===== config.mk =====
export PLATFORM = asap7
export DESIGN_NAME = timer_unit_flat
export DESIGN_NICKNAME = d
export VERILOG_FILES = /design/src/rtl/timer_pkg.sv /design/src/rtl/timer_unit_if.sv /design/src/rtl/timer_prescaler.sv /design/src/rtl/timer_unit.sv /design/src/flat_wrapper.sv
export SDC_FILE = /design/constraint.sdc
export NUM_CORES = 1
export LEC_CHECK = 0
export BUFFER_PORTS_ARGS = -buffer_cell BUFx2_ASAP7_75t_R
export CAP_MARGIN = 20
export CORE_ASPECT_RATIO = 0.8
export CORE_UTILIZATION = 40
export CORNER = WC
export CTS_CLUSTER_SIZE = 14
export DETAILED_ROUTE_END_ITERATION = 12
export SYNTH_ARGS = -nofsm -noshare
export SYNTH_HDL_FRONTEND = slang
export SYNTH_HIERARCHICAL = 1
export SYNTH_MINIMUM_KEEP_SIZE = 0
export SYNTH_SLANG_ARGS = --single-unit

===== constraint.sdc =====
# times in ps, capacitances in fF
create_clock -name clk -period 860 [get_ports clk]
set_input_delay 129 -clock clk [delete_from_list [all_inputs] [get_ports clk]]
set_output_delay 129 -clock clk [all_outputs]
set_load 1 [all_outputs]

===== src/rtl/timer_pkg.sv =====
// timer_pkg: shared definitions for the TIMER opcode responder.
//   TIM_OPCODE  major opcode decoded upstream by the control unit
//   TIM_WIDTH   default width of prescaler / auto-reload / counter
//   tim_op_e    funct3 sub-operations
//   tim_dec_t   one-hot decoded command, qualified by cmd_valid
package timer_pkg;

    localparam logic [6:0] TIM_OPCODE = 7'b0100101;
    localparam int         TIM_WIDTH  = 16;

    typedef enum logic [2:0] {
        OP_ENABLE  = 3'b000,
        OP_PSC_I   = 3'b001,
        OP_ARR_I   = 3'b010,
        OP_PSC_REG = 3'b100,
        OP_ARR_REG = 3'b101,
        OP_DISABLE = 3'b111
    } tim_op_e;

    typedef struct packed {
        logic ena;
        logic dis;
        logic psc_wr;
        logic arr_wr;
        logic illegal;
    } tim_dec_t;

    // Decode is gated by valid so an idle bus can carry any funct3 value.
    function automatic tim_dec_t tim_decode(logic valid, logic [2:0] funct3);
        tim_dec_t d;
        d = '0;
        if (valid) begin
            case (funct3)
                OP_ENABLE:             d.ena     = 1'b1;
                OP_PSC_I, OP_PSC_REG:  d.psc_wr  = 1'b1;
                OP_ARR_I, OP_ARR_REG:  d.arr_wr  = 1'b1;
                OP_DISABLE:            d.dis     = 1'b1;
                default:               d.illegal = 1'b1;  // 011, 110
            endcase
        end
        return d;
    endfunction

endpackage


===== src/rtl/timer_unit_if.sv =====
// timer_unit_if: command/status bundle between the execute-stage control
// unit (master) and the timer (slave).
//   cmd_valid/cmd_funct3/cmd_imm/cmd_rs1  one-cycle TIMER command
//   flag_clr                              clears the sticky update flag
//   tim_en/tim_cnt/tim_upd/tim_flag       timer status
//   cmd_illegal                           pulse for unsupported funct3
interface timer_unit_if
    import timer_pkg::*;
#(
    parameter int WIDTH = TIM_WIDTH
);
    logic             cmd_valid;
    logic [2:0]       cmd_funct3;
    logic [WIDTH-1:0] cmd_imm;
    logic [WIDTH-1:0] cmd_rs1;
    logic             flag_clr;

    logic             tim_en;
    logic [WIDTH-1:0] tim_cnt;
    logic             tim_upd;
    logic             tim_flag;
    logic             cmd_illegal;

    modport master (
        output cmd_valid, cmd_funct3, cmd_imm, cmd_rs1, flag_clr,
        input  tim_en, tim_cnt, tim_upd, tim_flag, cmd_illegal
    );

    modport slave (
        input  cmd_valid, cmd_funct3, cmd_imm, cmd_rs1, flag_clr,
        output tim_en, tim_cnt, tim_upd, tim_flag, cmd_illegal
    );
endinterface


===== src/rtl/timer_prescaler.sv =====
// timer_prescaler: divides the core clock by (psc+1).
//   clk, reset_n  core clock, async active-low reset
//   en            count enable; psc_cnt holds its value while low
//   psc           active prescaler compare value
//   tick          combinational, high in the cycle psc_cnt==psc while enabled
module timer_prescaler
    import timer_pkg::*;
#(
    parameter int WIDTH = TIM_WIDTH
) (
    input  logic             clk,
    input  logic             reset_n,
    input  logic             en,
    input  logic [WIDTH-1:0] psc,
    output logic             tick
);
    logic [WIDTH-1:0] psc_cnt;
    logic             hit;

    assign hit  = (psc_cnt == psc);
    assign tick = en & hit;

    always_ff @(posedge clk or negedge reset_n) begin
        if (!reset_n) begin
            psc_cnt <= '0;
        end else if (en) begin
            psc_cnt <= hit ? '0 : psc_cnt + 1'b1;
        end
    end
endmodule


===== src/rtl/timer_unit.sv =====
// timer_unit: responder for the TIMER opcode in the execute stage.
//   clk, reset_n  core clock, async active-low reset
//   bus           timer_unit_if.slave: command in, status out
// Holds command decode, shadow/active prescaler and auto-reload registers,
// the main counter, and the update pulse / sticky flag.
module timer_unit
    import timer_pkg::*;
#(
    parameter int WIDTH = TIM_WIDTH
) (
    input  logic        clk,
    input  logic        reset_n,
    timer_unit_if.slave bus
);
    tim_dec_t         dec;
    logic [WIDTH-1:0] operand;
    logic [WIDTH-1:0] psc_act, psc_shd;
    logic [WIDTH-1:0] arr_act, arr_shd;
    logic [WIDTH-1:0] cnt;
    logic             en_q;
    logic             run;
    logic             tick;
    logic             upd_evt;
    logic             upd_q, flag_q, ill_q;

    assign dec     = tim_decode(bus.cmd_valid, bus.cmd_funct3);
    assign operand = bus.cmd_funct3[2] ? bus.cmd_rs1 : bus.cmd_imm;

    // A DISABLE in execute suppresses this cycle's count, so a tick that
    // would have landed together with it never happens.
    assign run = en_q & ~dec.dis;

    timer_prescaler #(.WIDTH(WIDTH)) u_psc (
        .clk     (clk),
        .reset_n (reset_n),
        .en      (run),
        .psc     (psc_act),
        .tick    (tick)
    );

    assign upd_evt = tick & (cnt == arr_act);

    always_ff @(posedge clk or negedge reset_n) begin
        if (!reset_n) begin
            en_q <= 1'b0;
        end else if (dec.ena) begin
            en_q <= 1'b1;
        end else if (dec.dis) begin
            en_q <= 1'b0;
        end
    end

    // Shadows always take the write. Actives follow the write immediately
    // only while stopped; while running they reload at the update event,
    // which uses the shadow value from before any coincident write.
    always_ff @(posedge clk or negedge reset_n) begin
        if (!reset_n) begin
            psc_shd <= '0;
            psc_act <= '0;
            arr_shd <= '1;
            arr_act <= '1;
        end else begin
            if (dec.psc_wr) psc_shd <= operand;
            if (dec.arr_wr) arr_shd <= operand;

            if (upd_evt) begin
                psc_act <= psc_shd;
                arr_act <= arr_shd;
            end else if (!en_q) begin
                if (dec.psc_wr) psc_act <= operand;
                if (dec.arr_wr) arr_act <= operand;
            end
        end
    end

    always_ff @(posedge clk or negedge reset_n) begin
        if (!reset_n) begin
            cnt <= '0;
        end else if (tick) begin
            cnt <= upd_evt ? '0 : cnt + 1'b1;
        end
    end

    // Set has priority over clear on the sticky flag.
    always_ff @(posedge clk or negedge reset_n) begin
        if (!reset_n) begin
            upd_q  <= 1'b0;
            flag_q <= 1'b0;
            ill_q  <= 1'b0;
        end else begin
            upd_q <= upd_evt;
            ill_q <= dec.illegal;
            if (upd_evt) begin
                flag_q <= 1'b1;
            end else if (bus.flag_clr) begin
                flag_q <= 1'b0;
            end
        end
    end

    assign bus.tim_en      = en_q;
    assign bus.tim_cnt     = cnt;
    assign bus.tim_upd     = upd_q;
    assign bus.tim_flag    = flag_q;
    assign bus.cmd_illegal = ill_q;
endmodule


===== src/flat_wrapper.sv =====
// flat-port wrapper written by rule: the top's interface ports become plain ports
module timer_unit_flat import timer_pkg::*;
#(
    parameter int WIDTH = TIM_WIDTH
)
  (clk, reset_n, bus_cmd_valid, bus_cmd_funct3, bus_cmd_imm, bus_cmd_rs1, bus_flag_clr, bus_tim_en, bus_tim_cnt, bus_tim_upd, bus_tim_flag, bus_cmd_illegal);
  timer_unit_if #(.WIDTH(WIDTH)) bus_i ();
  input  logic clk;
  input  logic reset_n;
  input wire logic [$bits(bus_i.cmd_valid)-1:0] bus_cmd_valid;
  input wire logic [$bits(bus_i.cmd_funct3)-1:0] bus_cmd_funct3;
  input wire logic [$bits(bus_i.cmd_imm)-1:0] bus_cmd_imm;
  input wire logic [$bits(bus_i.cmd_rs1)-1:0] bus_cmd_rs1;
  input wire logic [$bits(bus_i.flag_clr)-1:0] bus_flag_clr;
  output wire logic [$bits(bus_i.tim_en)-1:0] bus_tim_en;
  output wire logic [$bits(bus_i.tim_cnt)-1:0] bus_tim_cnt;
  output wire logic [$bits(bus_i.tim_upd)-1:0] bus_tim_upd;
  output wire logic [$bits(bus_i.tim_flag)-1:0] bus_tim_flag;
  output wire logic [$bits(bus_i.cmd_illegal)-1:0] bus_cmd_illegal;
  assign bus_i.cmd_valid = bus_cmd_valid;
  assign bus_i.cmd_funct3 = bus_cmd_funct3;
  assign bus_i.cmd_imm = bus_cmd_imm;
  assign bus_i.cmd_rs1 = bus_cmd_rs1;
  assign bus_i.flag_clr = bus_flag_clr;
  assign bus_tim_en = bus_i.tim_en;
  assign bus_tim_cnt = bus_i.tim_cnt;
  assign bus_tim_upd = bus_i.tim_upd;
  assign bus_tim_flag = bus_i.tim_flag;
  assign bus_cmd_illegal = bus_i.cmd_illegal;
  timer_unit #(.WIDTH(WIDTH)) u_core (.clk(clk), .reset_n(reset_n), .bus(bus_i));
endmodule

==> reports/qor.yml, run 1 <==
run_status:
  status: "complete, no violations"
die:
  die_w_um: 18.7
  die_y_um: 15.4
  core-area_um2: 221
  die_area_um2: 288
  start_util_pct: 40.6
  row_count: 49
  io_pins: 59
clock_network:
  cts_max_path_buffers: 2
  cts.clk_slew.worst_paths_ps: 47
  ctsHoldBuffers: 0
  post_cts_resized: 0
  postCtsSetupRepairBufs: 0
  cts_buffers: 9
  cts_num_sinks: 100
  insertion_delay_ps: 101
  h-tree-depth: 3
  cts_root_buffer: "BUFx4"
  cts_tree: "built"
global_route:
  grt_pass1_vias: 5864
  grt_pass1_wl_um: 3190
  grt-ovfl-total: 0
  grt_max_degree: 66
  grt_usage_pct: 8.90
timing:
  worstMarginPinSlew_ps: 288
  setup_tns_ps: 0
  drv_slew: 0
  rsz0062_at_grt: "no"
  clock-skew-final_ps: 7.99
  hold_viol_final: 0
  clock.fmax_ghz: 1.31
  setup_viol_count_final: 0
  relSlewSlack_pct: 10.1
  timing.final.crit_share_pct: 88.6
  finalCriticalPeriod_ps: 762
layout:
  seqCellArea_um2: 37.9
  diodes: 0
  n_fill_cell: 1127
  drive_above_1_share_pct: 30.5
  fin_util_pct: 45.3
  num-nets-final: 795
  area_growth_pct: 11.6
  layout_common_cells: "DFFASRHQNx1 (100), TIEHIx1 (100), BUFx2 (68)"
  multi_input_area_um2: 44.4
synth:
  synth.ff_latch_count: 100
  synthesis.area_um2: 89.6
  syn_area_per_cell_um2: 0.145
  yosysWarningCount: 34
  synth_cell_types: 41
  syn_inst: 618
  ys_seq_area_share_pct: 42.3
setup_path:
  cp.required_ps: 954
  startpoint_type: "flip-flop"
  crit_arrival_ps: 856
  path_class: "flip-flop to flip-flop"
  cp_max_fo: 32
  endpoint_kind: "flip-flop"
  r2r_start: "u_core/u_psc/psc_cnt[7]"
  startpoint: "u_core/u_psc/psc_cnt[7]"
detailed_routing:
  top_layer: "M5"
  dr_wl_m4_um: 242
  dr_wl_m3_um: 905
  wl_per_cell_um: 2.42
  drtAntennaViolNets: 0
  wl_um: 2080
  viasPerCell: 7.71
  via_count: 6620
  firstDrtPassIters: 4
  drt_iter0_markers: 137
  drc: 0
  wl_m2_um: 887
power:
  p_comb_share_pct: 34.0
  internal-power_uw: 209
  p_sw_uw: 111
  pwr-share-seq_pct: 47.5
  swShare_pct: 34.6
  cellPowerDensity_nw_per_um2: 3220
  pwr-share-clk_pct: 18.4
  vdd_ir_drop_max_mv: 1.72
  power.leakage_nw: 948
placement:
  dp_hpwl_um: 1450
  port_buffers: 58
  gp_congestion: 0.582
hold_path:
  hold_start: "bus_flag_clr"
  hold_class: "input pin to flip-flop"
run:
  drv_cap: 0
[flip-flops by register name, indices dropped and copies added (netlist names)]
signal                  flops
u_core/arr_act             16
u_core/arr_shd             16
u_core/bus.cmd_illegal      1
u_core/bus.tim_cnt         16
u_core/bus.tim_en           1
u_core/bus.tim_flag         1
u_core/bus.tim_upd          1
u_core/psc_act             16
u_core/psc_shd             16
u_core/u_psc/psc_cnt       16
[cells in the mapped netlist]
library cell    n  area share, %
AND2x2         24            2.3
OA211x2         4           0.52
AND5x1         20            2.6
INVx1          60            2.9
OR3x1          15            1.5
OAI21x1        26            3.4
AO221x1         3           0.49
OA21x2         48            5.5
AOI21x1         1           0.13
INVx4           3           0.29
TIEHIx1         2          0.098
AO22x1          8            1.2
OR4x1          13            1.5
OA222x2         1           0.20
AO21x2         15            1.7
INVx2           2           0.13
OR5x1          23            3.0
NAND2x1        62            6.1
AOI211x1       17            3.3
AO21x1         43            4.2
XNOR2x1         2           0.39
AND3x2          2           0.23
INVx3           3           0.24
OA22x2          1           0.16
INVx8           1           0.16
XNOR2x2        23            4.1
BUFx2          28            2.3
AND2x4          7            1.1
XOR2x2          6            1.1
AND3x1         18            1.8
AOI22x1         7            1.1
DFFASRHQNx1   100             42
OAI22x1         3           0.49
AND4x1          3           0.34
BUFx3           4           0.39
BUFx6f          8            1.3
OR4x2           1           0.13
OR2x2           4           0.39
NAND3x1         1           0.18
NOR2x1          5           0.49
BUFx12f         1           0.29
[final cells by class]
cell class | instances | area share [%]
clock buffer | 11 | 1.17
clock inverter | 5 | 0.627
inverter | 69 | 3.37
multi-input combinational | 406 | 44.4
sequential | 100 | 37.9
tap | 98 | 2.86
tie | 100 | 4.38
timing repair buffer | 70 | 5.24
[through the flow]
| stage | instances | hold WS, ps | power (mW) | area, um^2 | setup slack [ps] |
|---|---|---|---|---|---|
| floorplan | 716 | 79.5 | 0.248 | 93.9 | 26.3 |
| global placement | 843 | 82.9 | 0.262 | 98.2 | 72.3 |
| detailed placement | 843 | 86.6 | 0.264 | 98.2 | 65.9 |
| CTS | 859 | 33.3 | 0.321 | 99.9 | 101 |
| global route | 859 | 26.7 | 0.333 | 99.9 | 79.0 |
| finish | 859 | 34.0 | 0.322 | 99.9 | 97.6 |
[kinds of logic after synthesis]
kind of cell | after synthesis | synth area share (%)
AO/OA/AOI/OAI | 177 | 22.4
XOR/XNOR | 31 | 5.58
buffers and inverters | 110 | 8.02
flip-flops | 100 | 42.3
other | 2 | 0.0977
AND/OR/NAND/NOR | 198 | 21.6
[final timing paths]
check                      slack [ps]  depth (start not counted)                endpoint
setup / recovery                   98                         10       u_core/psc_act[6]
setup reg to reg                   98                         10       u_core/psc_act[6]
hold / removal                     34                          2     u_core/bus.tim_flag
max in group asynchronous         539                          2      u_core/arr_act[11]
min in group asynchronous          58                          1  u_core/bus.tim_cnt[13]
hold reg to reg                    83                          1     u_core/bus.tim_flag
[worst max-delay path, cell delays in order, from the launching register on]
cell and delay [ps]:
DFFASRHQNx1 142, XNOR2x1 48, OR4x1 59, OR5x1 73
OR5x1 67, INVx1 27, BUFx2 45, OA211x2 49
NAND3x1 20, OR4x2 149, AO21x2 71
[per-layer routing]
metal,vias up,global-route usage [%]
M4,45,3.06
M2,3763,23.8
M7,-,0
M5,0,1.63
M6,0,0
M3,470,15.4
M1,2342,-
[power by group through the flow]
stage / Combinational (mW) / Sequential [mW] / Clock [mW]
final: 0.109 / 0.153 / 0.0592
after detailed placement: 0.108 / 0.155 / 0
after global routing: 0.115 / 0.155 / 0.0629
after floorplan: 0.0983 / 0.150 / 0
after global placement: 0.107 / 0.155 / 0
after CTS: 0.109 / 0.153 / 0.0596
Power figures use the tool's default switching activity.
==> run 2, diff against run 1 <==
--- a/config.mk
+++ b/config.mk
@@ -9,4 +9,5 @@
 export CAP_MARGIN = 20
 export CORE_ASPECT_RATIO = 0.8
+export CORE_MARGIN = 1
 export CORE_UTILIZATION = 40
 export CORNER = WC
==> constraint.sdc (replaced) <==
# times in ps, capacitances in fF
create_clock -name clk -period 860 [get_ports clk]
set_input_delay 172 -clock clk [delete_from_list [all_inputs] [get_ports clk]]
set_output_delay 172 -clock clk [all_outputs]
set_load 1 [all_outputs]
==> reports/qor.yml, run 2 (synthesis gave the netlist of run 1 again) <==
clock_network:
  cts.clk_slew.worst_paths_ps: 44  # was 47 ps
  post_cts_resized: 0  # unchanged
  postCtsSetupRepairBufs: 0  # unchanged
  insertion_delay_ps: 98  # was 101 ps
  cts_tree: "built"  # unchanged
  ctsHoldBuffers: 0  # unchanged
  cts_root_buffer: "BUFx4"  # unchanged
  cts_buffers: 9  # unchanged
  cts_num_sinks: 100  # unchanged
  cts_max_path_buffers: 2  # unchanged
  h-tree-depth: 3  # unchanged
timing:
  worstMarginPinSlew_ps: 229  # was 288 ps
  setup_viol_count_final: 0  # unchanged
  relSlewSlack_pct: 28.6  # was 10.1%
  drv_slew: 0  # unchanged
  finalCriticalPeriod_ps: 757  # was 762 ps
  clock-skew-final_ps: 7.50  # was 7.99 ps
  timing.final.crit_share_pct: 88.1  # was 88.6%
  setup_tns_ps: 0  # unchanged
  rsz0062_at_grt: "no"  # unchanged
  hold_viol_final: 0  # unchanged
  clock.fmax_ghz: 1.32  # was 1.31 GHz
placement:
  gp_congestion: 0.578  # was 0.582
  port_buffers: 58  # unchanged
  dp_hpwl_um: 1440  # was 1450 um
  dp.cells: 845  # was 843
die:
  io_pins: 59  # unchanged
  die_area_um2: 288  # unchanged
  start_util_pct: 40.6  # unchanged
  die_w_um: 18.7  # unchanged
  row_count: 49  # unchanged
  die_y_um: 15.4  # unchanged
  core-area_um2: 221  # unchanged
setup_path:
  cp_top_family: "simple AND/OR/NAND/NOR gates"  # unchanged
  path_common_cell: "OR5x1"  # unchanged
  r2r_slack_ps: 103  # was 98 ps
  r2r-end: "u_core/psc_act[12]"  # was u_core/psc_act[6]
  crit_arrival_ps: 848  # was 856 ps
  startpoint_type: "flip-flop"  # unchanged
  crit_chain: "XNOR2x1 > OR4x1 > OR5x1 > OR5x1 > INVx2 > BUFx2 > OA211x2 > NAND3x1 > OR4x2 > AO21x2"  # was XNOR2x1 > OR4x1 > OR5x1 > OR5x1 > INVx1 > BUFx2 > OA211x2 > NAND3x1 > OR4x2 > AO21x2
  endpoint_kind: "flip-flop"  # unchanged
  slowest_delay_ps: 149  # about the same
  ff2ff_path_depth: 10  # unchanged
  cp_max_fo: 32  # unchanged
  r2r_start: "u_core/u_psc/psc_cnt[7]"  # unchanged
  cpMaxStageDelayCell: "OR4x2"  # unchanged
  path_class: "flip-flop to flip-flop"  # unchanged
  cp.required_ps: 951  # was 954 ps
  critPathBufInv: 2  # unchanged
power:
  power.leakage_nw: 951  # was 948 nW
  vdd_ir_drop_max_mv: 1.92  # was 1.72 mV
  cellPowerDensity_nw_per_um2: 3220  # about the same
run_status:
  status: "complete, no violations"  # unchanged
detailed_routing:
  via_count: 6618  # was 6,620
  wl_per_cell_um: 2.30  # was 2.42 um
  wl_um: 1980  # was 2080 um
  drt_iter0_markers: 132  # was 137
  viasPerCell: 7.69  # was 7.71
  firstDrtPassIters: 5  # was 4
  drc: 0  # unchanged
  drtAntennaViolNets: 0  # unchanged
layout:
  area_growth_pct: 11.6  # about the same
  drive_above_1_share_pct: 30.9  # was 30.5%
  diodes: 0  # unchanged
  finalNonFillerCells: 861  # was 859
  num-nets-final: 797  # was 795
  layout_common_cells: "DFFASRHQNx1 (100), TIEHIx1 (100), BUFx2 (72)"  # was DFFASRHQNx1 (100), TIEHIx1 (100), BUFx2 (68)
run:
  drv_cap: 0  # unchanged
hold_path:
  hold_class: "input pin to flip-flop"  # unchanged
  worstHoldPathCells: 2  # unchanged
  hold_path_end: "u_core/bus.tim_flag"  # unchanged
  hold_start: "bus_flag_clr"  # unchanged
global_route:
  grt-ovfl-total: 0  # unchanged
  grt_max_degree: 53  # was 66
  grt_usage_pct: 8.46  # was 8.90%
  grt_pass1_vias: 5819  # was 5,864
  grt_pass1_wl_um: 3080  # was 3190 um
run 2: layout make-up:
| class | count | area, um^2 |
|---|---|---|
| tie cells | 100 | 4.37 |
| multi-input cells | 406 | 44.4 |
| fillers | 1097 | 121 |
| well taps | 98 | 2.86 |
| repair buffers | 72 | 5.34 |
| inverters | 69 | 3.40 |
| clock inverters | 3 | 0.233 |
| flip-flops and latches | 100 | 37.9 |
| clock buffers | 13 | 1.44 |
run 2: power by group:
part / switching, mW / internal, mW / leakage (nW)
Clock: 0.0359 / 0.0247 / 27.8
Sequential: 0.0257 / 0.127 / 255
Combinational: 0.0467 / 0.0615 / 669
run 2: metal layers:
layer  vias up  global-route usage (%)  routed length (um)
M1        2347                       -                   -
M2        3804                    22.3                 852
M3         435                    15.1                 885
M4          32                    2.94                 216
M5           0                    1.27                  29
M6           0                       0                   0
M7           -                       0                   0
run 2: worst max path at each step:
stage,startpoint,end,cells past startpoint
6_report,u_core/u_psc/psc_cnt[7],u_core/psc_act[12],10
5_1_grt,u_core/u_psc/psc_cnt[7],u_core/psc_act[12],10
4_1_cts,u_core/u_psc/psc_cnt[7],u_core/psc_act[12],10
3_5_place_dp,bus_cmd_funct3[1],u_core/psc_act[4],12
3_3_place_gp,bus_cmd_funct3[1],u_core/psc_act[13],12
2_1_floorplan,bus_cmd_funct3[2],u_core/bus.tim_cnt[10],15
run 2: stage by stage:
step / util [%] / total power, mW / setup slack, ps / instance area (um^2) / hold slack (ps)
floorplan: - / 0.248 / 12.9 / 93.9 / 79.5
global placement: 44.5 / 0.262 / 52.8 / 98.3 / 82.5
detailed placement: 44.5 / 0.264 / 42.5 / 98.3 / 84.3
CTS: 45.3 / 0.323 / 103 / 100 / 75.7
global route: 45.3 / 0.333 / 84.6 / 100 / 70.6
finish: 45.3 / 0.322 / 103 / 100 / 79.0
==> run 3, diff against run 2 <==
- CTS_BUF_LIST: not set -> BUFx2_ASAP7_75t_R
- SLEW_MARGIN: not set -> 40
==> reports/qor.yml, run 3 (synthesis gave the netlist of run 1 again) <==
die:
  die_w_um: 18.7  # unchanged
  row_count: 49  # unchanged
  start_util_pct: 40.6  # unchanged
  io_pins: 59  # unchanged
  core-area_um2: 221  # unchanged
  die_area_um2: 288  # unchanged
  die_y_um: 15.4  # unchanged
power:
  p_sw_uw: 109  # was 108 uW
  vdd_ir_drop_max_mv: 1.41  # was 1.92 mV
  p_comb_share_pct: 35.5  # was 33.8%
  pwr-share-seq_pct: 49.1  # was 47.4%
  cellPowerDensity_nw_per_um2: 3070  # was 3220 nW/um^2
  finalPower_uw: 311  # was 322 uW
  internal-power_uw: 201  # was 213 uW
  swShare_pct: 34.9  # was 33.6%
  pwr-share-clk_pct: 15.4  # was 18.8%
  power.leakage_nw: 991  # was 951 nW
timing:
  setup_viol_count_final: 0  # unchanged
  rsz0062_at_grt: "no"  # unchanged
  setup_tns_ps: 0  # unchanged
  relSlewSlack_pct: 43.9  # was 28.6%
  finalCriticalPeriod_ps: 775  # was 757 ps
  worstMarginPinSlew_ps: 180  # was 229 ps
  clock.fmax_ghz: 1.29  # was 1.32 GHz
  timing.final.crit_share_pct: 90.1  # was 88.1%
  drv_slew: 0  # unchanged
  clock-skew-final_ps: 11.7  # was 7.50 ps
  hold_viol_final: 0  # unchanged
clock_network:
  ctsHoldBuffers: 0  # unchanged
  cts.clk_slew.worst_paths_ps: 73  # was 44 ps
  post_cts_resized: 0  # unchanged
  cts_buffers: 9  # unchanged
  insertion_delay_ps: 110  # was 98 ps
  h-tree-depth: 3  # unchanged
  cts_tree: "built"  # unchanged
  postCtsSetupRepairBufs: 0  # unchanged
  cts_max_path_buffers: 2  # unchanged
  cts_num_sinks: 100  # unchanged
  cts_root_buffer: "BUFx2"  # was BUFx4
run:
  drv_cap: 0  # unchanged
placement:
  dpl_cell_area_um2: 99.1  # was 98.3 um^2
  gp_congestion: 0.578  # unchanged
  dp_hpwl_um: 1460  # was 1440 um
  dp.cells: 851  # was 845
  port_buffers: 58  # unchanged
detailed_routing:
  wl_um: 2000  # was 1980 um
  wl_per_cell_um: 2.29  # was 2.30 um
  dr_wl_m4_um: 212  # was 216 um
  drt_iter0_markers: 151  # was 132
  dr_wl_m3_um: 883  # was 885 um
  drc: 0  # unchanged
  via_count: 6556  # was 6,618
  viasPerCell: 7.51  # was 7.69
  wl_m2_um: 864  # was 852 um
  drtAntennaViolNets: 0  # unchanged
  firstDrtPassIters: 4  # was 5
global_route:
  grt-ovfl-total: 0  # unchanged
  grt_max_degree: 53  # unchanged
  grt_pass1_vias: 5842  # was 5,819
  grt_pass1_wl_um: 3120  # was 3080 um
  grt_usage_pct: 8.60  # was 8.46%
setup_path:
  endpoint_kind: "flip-flop"  # unchanged
  startpoint_type: "flip-flop"  # unchanged
  path_class: "flip-flop to flip-flop"  # unchanged
  r2r_start: "u_core/u_psc/psc_cnt[7]"  # unchanged
  cp_max_fo: 15  # was 32
  startpoint: "u_core/u_psc/psc_cnt[7]"  # unchanged
  crit_arrival_ps: 884  # was 848 ps
  cp.required_ps: 969  # was 951 ps
layout:
  n_fill_cell: 1107  # was 1,097
  drive_above_1_share_pct: 32.0  # was 30.9%
  area_growth_pct: 13.0  # was 11.6%
  layout_common_cells: "DFFASRHQNx1 (100), TIEHIx1 (100), BUFx2 (79)"  # was DFFASRHQNx1 (100), TIEHIx1 (100), BUFx2 (72)
  final_area_um2: 101  # was 100 um^2
  diodes: 0  # unchanged
  finalNonFillerCells: 873  # was 861
  num-nets-final: 809  # was 797
hold_path:
  hold_class: "input pin to async pin"  # was input pin to flip-flop
run_status:
  status: "complete, no violations"  # unchanged
-- run 3: per-stage QoR --
stage,setup WS (ps),hold slack [ps],util [%]
2_1_floorplan,12.9,79.5,-
3_3_place_gp,52.8,82.5,44.5
3_5_place_dp,33.0,84.2,44.9
4_1_cts,86.7,52.1,45.4
5_1_grt,65.7,35.5,45.9
6_report,85.4,47.8,45.9
-- run 3: final timing paths --
kind                                              end  slack (ps)  cells after the start
worst max-delay path               u_core/psc_act[13]          85                     12
worst min-delay path            u_core/bus.tim_cnt[8]          48                      1
worst max register to register     u_core/psc_act[13]          85                     12
worst min register to register    u_core/bus.tim_flag          81                      1
max in group asynchronous           u_core/arr_shd[0]         614                      2
min in group clk                  u_core/bus.tim_flag          57                      2
-- run 3: area by class of cell --
type / count / area [um^2] / area share, %
Clock buffer: 11 / 0.802 / 0.792
Tie cell: 100 / 4.37 / 4.32
Inverter: 69 / 3.40 / 3.36
Sequential cell: 100 / 37.9 / 37.4
Tap cell: 98 / 2.86 / 2.82
Timing Repair Buffer: 84 / 7.14 / 7.06
Clock inverter: 5 / 0.350 / 0.346
Multi-Input combinational cell: 406 / 44.4 / 43.9
-- run 3: worst max-delay path, stage by stage, from the launching register on --
cell and delay, ps:
DFFASRHQNx1 150, XNOR2x1 48, OR4x1 60, OR5x1 72, OR5x1 79, INVx2 19
BUFx2 40, OA211x2 49, NAND3x1 20, OR4x2 101, BUFx6f 52, BUFx6f 38
AO21x2 41
-- run 3: layer usage --
| metal | global-route usage (%) | part of all wire, % | up-vias |
|---|---|---|---|
| M1 | - | - | 2370 |
| M2 | 23.2 | 43 | 3720 |
| M3 | 15.1 | 44 | 422 |
| M4 | 2.57 | 11 | 42 |
| M5 | 1.56 | 1.8 | 2 |
| M6 | 0 | 0 | 0 |
| M7 | 0 | 0 | - |
-- run 3: power by group through the flow --
| stage | sequential [mW] | clock, mW | combinational [mW] |
|---|---|---|---|
| 3_3_place_gp | 0.155 | 0 | 0.107 |
| 4_1_cts | 0.153 | 0.0491 | 0.109 |
| 6_report | 0.153 | 0.0480 | 0.110 |
| 5_1_grt | 0.155 | 0.0518 | 0.116 |
| 2_1_floorplan | 0.150 | 0 | 0.0984 |
| 3_5_place_dp | 0.155 | 0 | 0.109 |
